`config.mk`:
```
export PLATFORM = asap7
export DESIGN_NAME = filter_mode_sequencer
export DESIGN_NICKNAME = d
export VERILOG_FILES = /design/src/rtl/filter_pkg.sv /design/src/rtl/sync_edge_detect.sv /design/src/rtl/filter_mode_sequencer.sv
export SDC_FILE = /design/constraint.sdc
export NUM_CORES = 1
export LEC_CHECK = 0
export BUFFER_PORTS_ARGS = -buffer_cell BUFx4_ASAP7_75t_R
export CORE_MARGIN = 1.2
export CORE_UTILIZATION = 40
export CORNER = TC
export CTS_BUF_LIST = BUFx8_ASAP7_75t_R
export CTS_CLUSTER_DIAMETER = 20
export DETAILED_ROUTE_END_ITERATION = 8
export HOLD_SLACK_MARGIN = 5.0
export PLACE_DENSITY = 0.61
export SLEW_MARGIN = 5
export SYNTH_ARGS = -nofsm -noshare
export SYNTH_HDL_FRONTEND = slang
export SYNTH_SLANG_ARGS = --single-unit
export TNS_END_PERCENT = 1
```
`constraint.sdc`:
```
# times in ps, capacitances in fF
create_clock -name VGA_CLK -period 330 [get_ports VGA_CLK]
set_input_delay 82.5 -clock VGA_CLK [delete_from_list [all_inputs] [get_ports VGA_CLK]]
set_output_delay 82.5 -clock VGA_CLK [all_outputs]
set_load 0.5 [all_outputs]
```
`src/rtl/filter_pkg.sv`:
```
// filter_pkg: shared mode/state encodings and constants for filter_mode_sequencer
package filter_pkg;
  typedef enum logic [3:0] {
    PASS        = 4'd0,
    GRAY        = 4'd1,
    INVERT      = 4'd2,
    THRESH      = 4'd3,
    BLUR        = 4'd4,
    SHARPEN     = 4'd5,
    EDGE_H      = 4'd6,
    EDGE_V      = 4'd7,
    SOBEL       = 4'd8,
    EMBOSS      = 4'd9,
    BLUR_RGB    = 4'd10,
    SHARPEN_RGB = 4'd11
  } mode_e;
  typedef enum logic [1:0] {WAIT_SYNC, ACTIVE, VBLANK} state_e;
  localparam int NUM_MODES = 12;
  localparam int KERNEL_RADIUS = 1;
  function automatic logic [3:0] clamp_mode(input logic [3:0] m);
    return m > 4'(NUM_MODES - 1) ? PASS : m;
  endfunction
  function automatic logic [3:0] next_mode(input logic [3:0] m);
    return m >= 4'(NUM_MODES - 1) ? PASS : m + 4'd1;
  endfunction
endpackage

```
`src/rtl/sync_edge_detect.sv`:
```
// sync_edge_detect: single-cycle rise/fall pulses from comparing a sync input with its previous value
module sync_edge_detect (
  input  logic clk,
  input  logic rst,
  input  logic d,
  output logic rise,
  output logic fall
);
  logic prev;
  always_ff @(posedge clk) prev <= rst ? 1'b0 : d;
  assign rise = d & ~prev;
  assign fall = ~d & prev;
endmodule

```
`src/rtl/filter_mode_sequencer.sv`:
```
// filter_mode_sequencer: follows VGA timing, latches the filter mode at frame boundaries, reports pixel position.
// Define FILTER_AUTOCYCLE_EN to ignore req_mode and step through all modes every CYCLE_FRAMES frames.
module filter_mode_sequencer
  import filter_pkg::*;
#(
  parameter int WIDTH        = 800,
  parameter int HEIGHT       = 480,
  parameter int CYCLE_FRAMES = 120
) (
  input  logic       VGA_CLK,
  input  logic       reset,
  input  logic       iVGA_HS,
  input  logic       iVGA_VS,
  input  logic       iVGA_BLANK_N,
  input  logic [3:0] req_mode,
  output logic [3:0] active_mode,
  output logic       mode_changed,
  output logic [9:0] pix_x,
  output logic [9:0] pix_y,
  output logic       border,
  output logic       frame_start
);
  localparam logic [9:0] X_MAX = 10'(WIDTH - 1);
  localparam logic [9:0] Y_MAX = 10'(HEIGHT - 1);
  state_e state, state_n;
  logic hs_rise, hs_fall, vs_rise, vs_fall, blank_rise, blank_fall, unused_rise;
  logic live, border_n;
  logic [9:0] x_n, y_n;
  logic [3:0] mode_n;

  sync_edge_detect u_hs (.clk(VGA_CLK), .rst(reset), .d(iVGA_HS), .rise(hs_rise), .fall(hs_fall));
  sync_edge_detect u_vs (.clk(VGA_CLK), .rst(reset), .d(iVGA_VS), .rise(vs_rise), .fall(vs_fall));
  sync_edge_detect u_blank (.clk(VGA_CLK), .rst(reset), .d(iVGA_BLANK_N), .rise(blank_rise), .fall(blank_fall));
  assign unused_rise = hs_rise ^ vs_rise;

`ifdef FILTER_AUTOCYCLE_EN
  logic [15:0] frames;
  logic unused_req;
  assign unused_req = ^req_mode;
  always_ff @(posedge VGA_CLK)
    if (reset) frames <= '0;
    else if (vs_fall) frames <= (frames == 16'(CYCLE_FRAMES - 1)) ? '0 : frames + 16'd1;
  assign mode_n = (vs_fall && frames == 16'(CYCLE_FRAMES - 1)) ? next_mode(active_mode) : active_mode;
`else
  logic [3:0] pending;
  always_ff @(posedge VGA_CLK) pending <= reset ? PASS : clamp_mode(req_mode);
  assign mode_n = vs_fall ? pending : active_mode;
`endif

  always_ff @(posedge VGA_CLK)
    if (reset) begin
      state        <= WAIT_SYNC;
      active_mode  <= PASS;
      mode_changed <= 1'b0;
      pix_x        <= '0;
      pix_y        <= '0;
      border       <= 1'b0;
      frame_start  <= 1'b0;
    end else begin
      state        <= state_n;
      active_mode  <= mode_n;
      mode_changed <= mode_n != active_mode;
      pix_x        <= x_n;
      pix_y        <= y_n;
      border       <= border_n;
      frame_start  <= vs_fall;
    end

  always_comb state_n = vs_fall ? VBLANK : (state == VBLANK && blank_rise) ? ACTIVE : state;

  // The first visible pixel of a line keeps column 0, so pix_x always names the pixel just presented.
  always_comb begin
    live     = state != WAIT_SYNC;
    x_n      = hs_fall ? '0 : (live && iVGA_BLANK_N && !blank_rise && pix_x != X_MAX) ? pix_x + 10'd1 : pix_x;
    y_n      = vs_fall ? '0 : (state == ACTIVE && blank_fall && pix_y != Y_MAX) ? pix_y + 10'd1 : pix_y;
    border_n = live && iVGA_BLANK_N && (x_n == '0 || x_n == X_MAX || y_n == '0 || y_n == Y_MAX);
  end
endmodule

```
==> run metrics, run 1 <==
GRT Total Usage 6.07%; most common cell after layout, fill and taps aside INVx1; DR vias 2,351; pin count of the biggest net entering global routing 13; Hold WS 61.8 ps; grt total ovfl 0; CP Max Fanout 4; Crit Reg-Reg Startpoint pix_y[3]; final worst path period need 329 ps; fmax 3.04 GHz; Yosys cell types 28; CP Data Required Time 366 ps; area grow syn2layout 30.2%; total clock buffers created by CTS 5; final worst slack 0.760 ps; RePlAce Congestion 0.569; Tcrit/Tclk final 99.8%; type of the most critical hold path primary input to flip-flop; full die area 121 um2; std cell rows 31; Hold Startpoint req_mode[0]; WL final 589 um; hold path cells 2; Pwr Total 259 uW; CP endpoint kind flip-flop; die width 11.0 um; top post-synthesis cells by area DFFHQNx1, AND2x2, INVx1; Rel. slew slack 82.7%; Worst R2R Path Depth 8; critical path type flip-flop to flip-flop; Avg WL per Cell 1.57 um; Die Y 11.0 um; share of cells above drive strength 1 45.0%; Slew Viols, Final 0; status finished, final reports clean; Worst path max stage delay 55 ps; vias in the first global route 2,186; H-tree levels 2; Remaining DRCs 0; port buffer count 35; CP cell instances OR5x1 > BUFx3 > OR3x1 > AND3x1 > OR5x1 > NOR3x1 > AND4x1 > OA31x2; drt first pass iters 3; Fin. Hold Viols 0; share of the synthesized area in the top cell type 35.5%; root buffer cell BUFx8; vias per cell 6.27; commonest cells after routing, fill and taps aside INVx1, DFFHQNx1, BUFx4; flip-flop and latch count after synthesis 36; # setup viols final 0; Worst Max-Slew Pin Slew 55.5 ps; CTS tree built; clock-pin slew on the worst setup and hold paths 16 ps; Worst-Skew Late Latency 48 ps; Nets 321; clk sinks 36; Critical Path Start pix_y[3]; synth warn 1; # Max-Cap Violations 0; fillers 403; syn avg cell area 0.122 um2; RSZ-0062 raised after global routing true; crit start category flip-flop; share of the yosys chip area belonging to registers 35.5%; Yosys top cell by area DFFHQNx1; Setup Fix Bufs, Post-CTS 0; num ports 36; Post-Synthesis Cells 243; CP max-delay cell OR5x1; Clock Skew 2.40 ps; final core utilization 54.0%; dpl ws -34.6 ps; Peak supply drop 2.77 mV; initial cell density of the core 41.5%; Pleak 43.2 nW; ANT cells 0; Initial DRC Count 30; CP arrival 365 ps; HPWL Detailed 479 um; CORE AREA 71.4 um2; first-pass GRT wire length 974 um; syn nets 252; antenna viol nets, final 0; CP dominant cell by count OR5x1; pwr/cell area 6730 nW/um2; Clock Tree Buf Depth 2; Netlist Area Pre-Place 29.6 um2
-- registers in the layout, summed over array words and instances (netlist names) --
register	count
mode_changed	1
state	2
u_vs.prev	1
pix_y	10
u_blank.prev	1
frame_start	1
border	1
active_mode	4
pending	4
u_hs.prev	1
pix_x	10
-- final cells by class --
type                    instances  area, um2  area share (%)
clock inverters                 3      0.219           0.567
multi-input cells             162       16.9            43.9
inverters                      38       1.68            4.35
flip-flops and latches         36       10.5            27.2
repair buffers                 69       6.55            17.0
clock buffers                   5      0.875            2.27
well taps                      62       1.81            4.69
-- routing by layer --
metal	vias up	routed length (um)	GRT usage [%]
M1	966	-	-
M2	1238	258	14.5
M3	128	258	11.1
M4	19	51	2.20
M5	0	20	1.94
M6	0	0	0
M7	-	0	0
-- cell usage after synthesis --
cell type	count
BUFx3	1
AO32x1	1
XNOR2x2	7
AO22x1	1
NOR2x1	13
AOI21x1	1
AO21x1	6
OA31x2	3
NOR3x1	2
OR2x2	8
NAND2x1	15
AND3x1	14
AND5x1	3
OA211x2	9
BUFx2	6
OR5x1	7
XOR2x2	4
AND2x2	24
DFFHQNx1	36
OAI22x1	1
XNOR2x1	1
OR4x1	13
INVx1	38
AND4x1	6
AO211x2	1
OA21x2	7
OR3x1	12
OAI21x1	3
-- final timing paths --
| check | endpoint | slack [ps] |
|---|---|---|
| setup / recovery | border | 0.8 |
| setup reg to reg | border | 0.8 |
| hold / removal | pending[0] | 62 |
| hold reg to reg | active_mode[3] | 84 |
-- worst max-delay path: cells and delay by family (launching register included) --
kind	cells	cell delay, ps
flops	1	53
simple gates	6	211
buf+inv	1	25
compound gates	1	27
-- timing repair --
item                       in CTS  in global routing
hold buffers                    0                  0
pin swaps                       6                  0
resized for setup               0                  0
hold endpoints to repair        0                  0
setup endpoints to repair       1                  1
-- metrics by stage --
stage / TNS, ps / cell area (um2) / std cells
detailed placement: -34.6 / 37.5 / 367
CTS: 0 / 38.5 / 375
floorplan: -17.3 / 29.7 / 243
global placement: -31.7 / 37.5 / 367
global route: -8.92 / 38.5 / 375
finish: 0 / 38.5 / 375
-- cell families (layout without fill, tap and decap cells) --
kind of cell           Yosys count  in the layout  synth area share, %
AO/OA/AOI/OAI                   33             33                 13.6
XOR/XNOR                        12             12                 6.55
buffers and inverters           45            115                 7.39
flip-flops                      36             36                 35.5
AND/OR/NAND/NOR                117            117                 37.0
-- power breakdown --
group | switching (mW) | internal [mW]
logic | 0.00993 | 0.0122
clock network | 0.0480 | 0.0550
registers | 0.00194 | 0.132
total | 0.0599 | 0.199
Power figures use the tool's default switching activity.
==> run 2, diff against run 1 <==
--- a/config.mk
+++ b/config.mk
@@ -5,7 +5,7 @@
 export SDC_FILE = /design/constraint.sdc
 export NUM_CORES = 1
 export LEC_CHECK = 0
-export BUFFER_PORTS_ARGS = -buffer_cell BUFx4_ASAP7_75t_R
+export BUFFER_PORTS_ARGS = -buffer_cell BUFx2_ASAP7_75t_R
 export CORE_MARGIN = 1.2
 export CORE_UTILIZATION = 40
 export CORNER = TC
==> run metrics, run 2 (synthesis results as in run 1) <==
vias in the first global route 2,239 (+2.4%); CP endpoint kind flip-flop; std cell rows 31 (unchanged); failing checks setup timing; clock-pin slew on the worst setup and hold paths 16 ps (about the same); non-filler cells, final 381 (+1.6%); pwr/cell area 6800 nW/um2 (+1.1%); CORE AREA 71.4 um2 (unchanged); Rel. slew slack 82.5% (-0.14 points); placed instance count 372 (+1.4%); grt total ovfl 0 (unchanged); ANT cells 0 (unchanged); # Max-Cap Violations 0 (unchanged); status finished, violations left; DRT M2 WL 260 um (+0.78%); WL M3 264 um (+2.3%); num ports 36 (unchanged); Peak supply drop 2.01 mV (-27%); # setup viols final 1 (+1); total clock buffers created by CTS 5 (unchanged); final worst path period need 331 ps (+1.51 ps); CP arrival 367 ps (+2 ps); Initial DRC Count 46 (+53%); area grow syn2layout 28.5%; DR vias 2,377 (+1.1%); initial cell density of the core 41.5% (unchanged); Die Y 11.0 um (unchanged); full die area 121 um2 (unchanged); Pleak 41.4 nW (-4.2%); H-tree levels 2 (unchanged); CTS tree built; final worst slack -0.751 ps (-1.51 ps); Regs by FF count pix_x: 10 flops, pix_y: 10 flops; Tcrit/Tclk final 100% (+0.46 points); cts hold-fix bufs 0 (unchanged); type of the most critical hold path primary input to flip-flop; first-pass GRT wire length 1.00 mm (+3.1%); pin count of the biggest net entering global routing 15 (+2); clk sinks 36 (unchanged); antenna viol nets, final 0 (unchanged); RePlAce Congestion 0.563 (-1.1%); critical path type flip-flop to flip-flop; crit start category flip-flop; Worst-Skew Late Latency 48 ps (about the same); CP Data Required Time 366 ps (about the same); Clock Skew 2.34 ps (-0.0618 ps); fmax 3.02 GHz (-0.46%); Clock Tree Buf Depth 2 (unchanged); M4 routed WL 56 um (+9.8%); commonest cells after routing, fill and taps aside BUFx3, INVx1, DFFHQNx1; port buffer count 35 (unchanged); root buffer cell BUFx8; drt first pass iters 3 (unchanged); share of cells above drive strength 1 46.1% (+1.0 points); Remaining DRCs 0 (unchanged); CP Max Fanout 4 (unchanged); Hold WS 53.2 ps (-8.58 ps); Worst Max-Slew Pin Slew 55.9 ps (+0.446 ps); Fin. Hold Viols 0 (unchanged); Avg WL per Cell 1.59 um (+1.3%); post-CTS sizing 0 (unchanged); die width 11.0 um (unchanged); vias per cell 6.24 (-0.49%); Slew Viols, Final 0 (unchanged); HPWL Detailed 489 um (+2.2%); most common cell after layout, fill and taps aside BUFx3; dpl ws -30.5 ps (+4.14 ps); RSZ-0062 raised after global routing true; WL final 606 um (+2.9%); GRT Total Usage 6.34% (+0.27 points); Pwr Total 259 uW (-0.19%); Nets 327 (+1.9%)
[run 2: final timing paths]
kind                  start  cells past startpoint             end  slack (ps)
min reg2reg  active_mode[1]                      2  active_mode[1]          84
min             req_mode[0]                      2      pending[0]          53
max                pix_y[3]                      7          border        -0.8
max reg2reg        pix_y[3]                      7          border        -0.8
[run 2: stage by stage]
stage	instance area [um2]	util [%]	setup TNS, ps
final	38.1	53.3	-0.751
after global routing	38.1	53.3	-9.76
after CTS	38.1	53.3	0
after detailed placement	36.9	51.6	-30.5
after global placement	36.9	51.6	-26.5
after floorplan	29.7	-	-17.3
[run 2: layout make-up]
class	count	area, um2
flip-flops and latches	36	10.5
well taps	62	1.81
clock inverters	3	0.219
repair buffers	75	6.05
fillers	425	33.4
inverters	38	1.68
multi-input cells	162	16.9
clock buffers	5	0.875
[run 2: critical path, cell delays in order (launching register included)]
cell      delay (ps)
DFFHQNx1          53
OR5x1             54
OR5x1             64
XNOR2x1           31
OR5x1             44
NOR3x1            13
AND4x1            32
OA31x2            27
[run 2: power by group]
part | switching [mW] | total [mW] | internal, mW
sequential | 0.00207 | 0.134 | 0.132
combinational | 0.00986 | 0.0207 | 0.0108
clock | 0.0488 | 0.104 | 0.0550
total | 0.0607 | 0.259 | 0.198
[run 2: what timing repair did]
action	in CTS	in global routing
setup buffers	1	0
setup endpoints to repair	1	1
pin swaps	4	0
endpoints found under the hold margin	0	0
[run 2: routing by layer]
layer / global-route usage [%] / vias to the layer above / share of wire, %
M4: 2.33 / 25 / 9.2
M1: - / 978 / -
M2: 15.0 / 1240 / 43
M3: 11.4 / 134 / 44
M5: 2.45 / 0 / 3.8
M6: 0 / 0 / 0
M7: 0 / - / 0
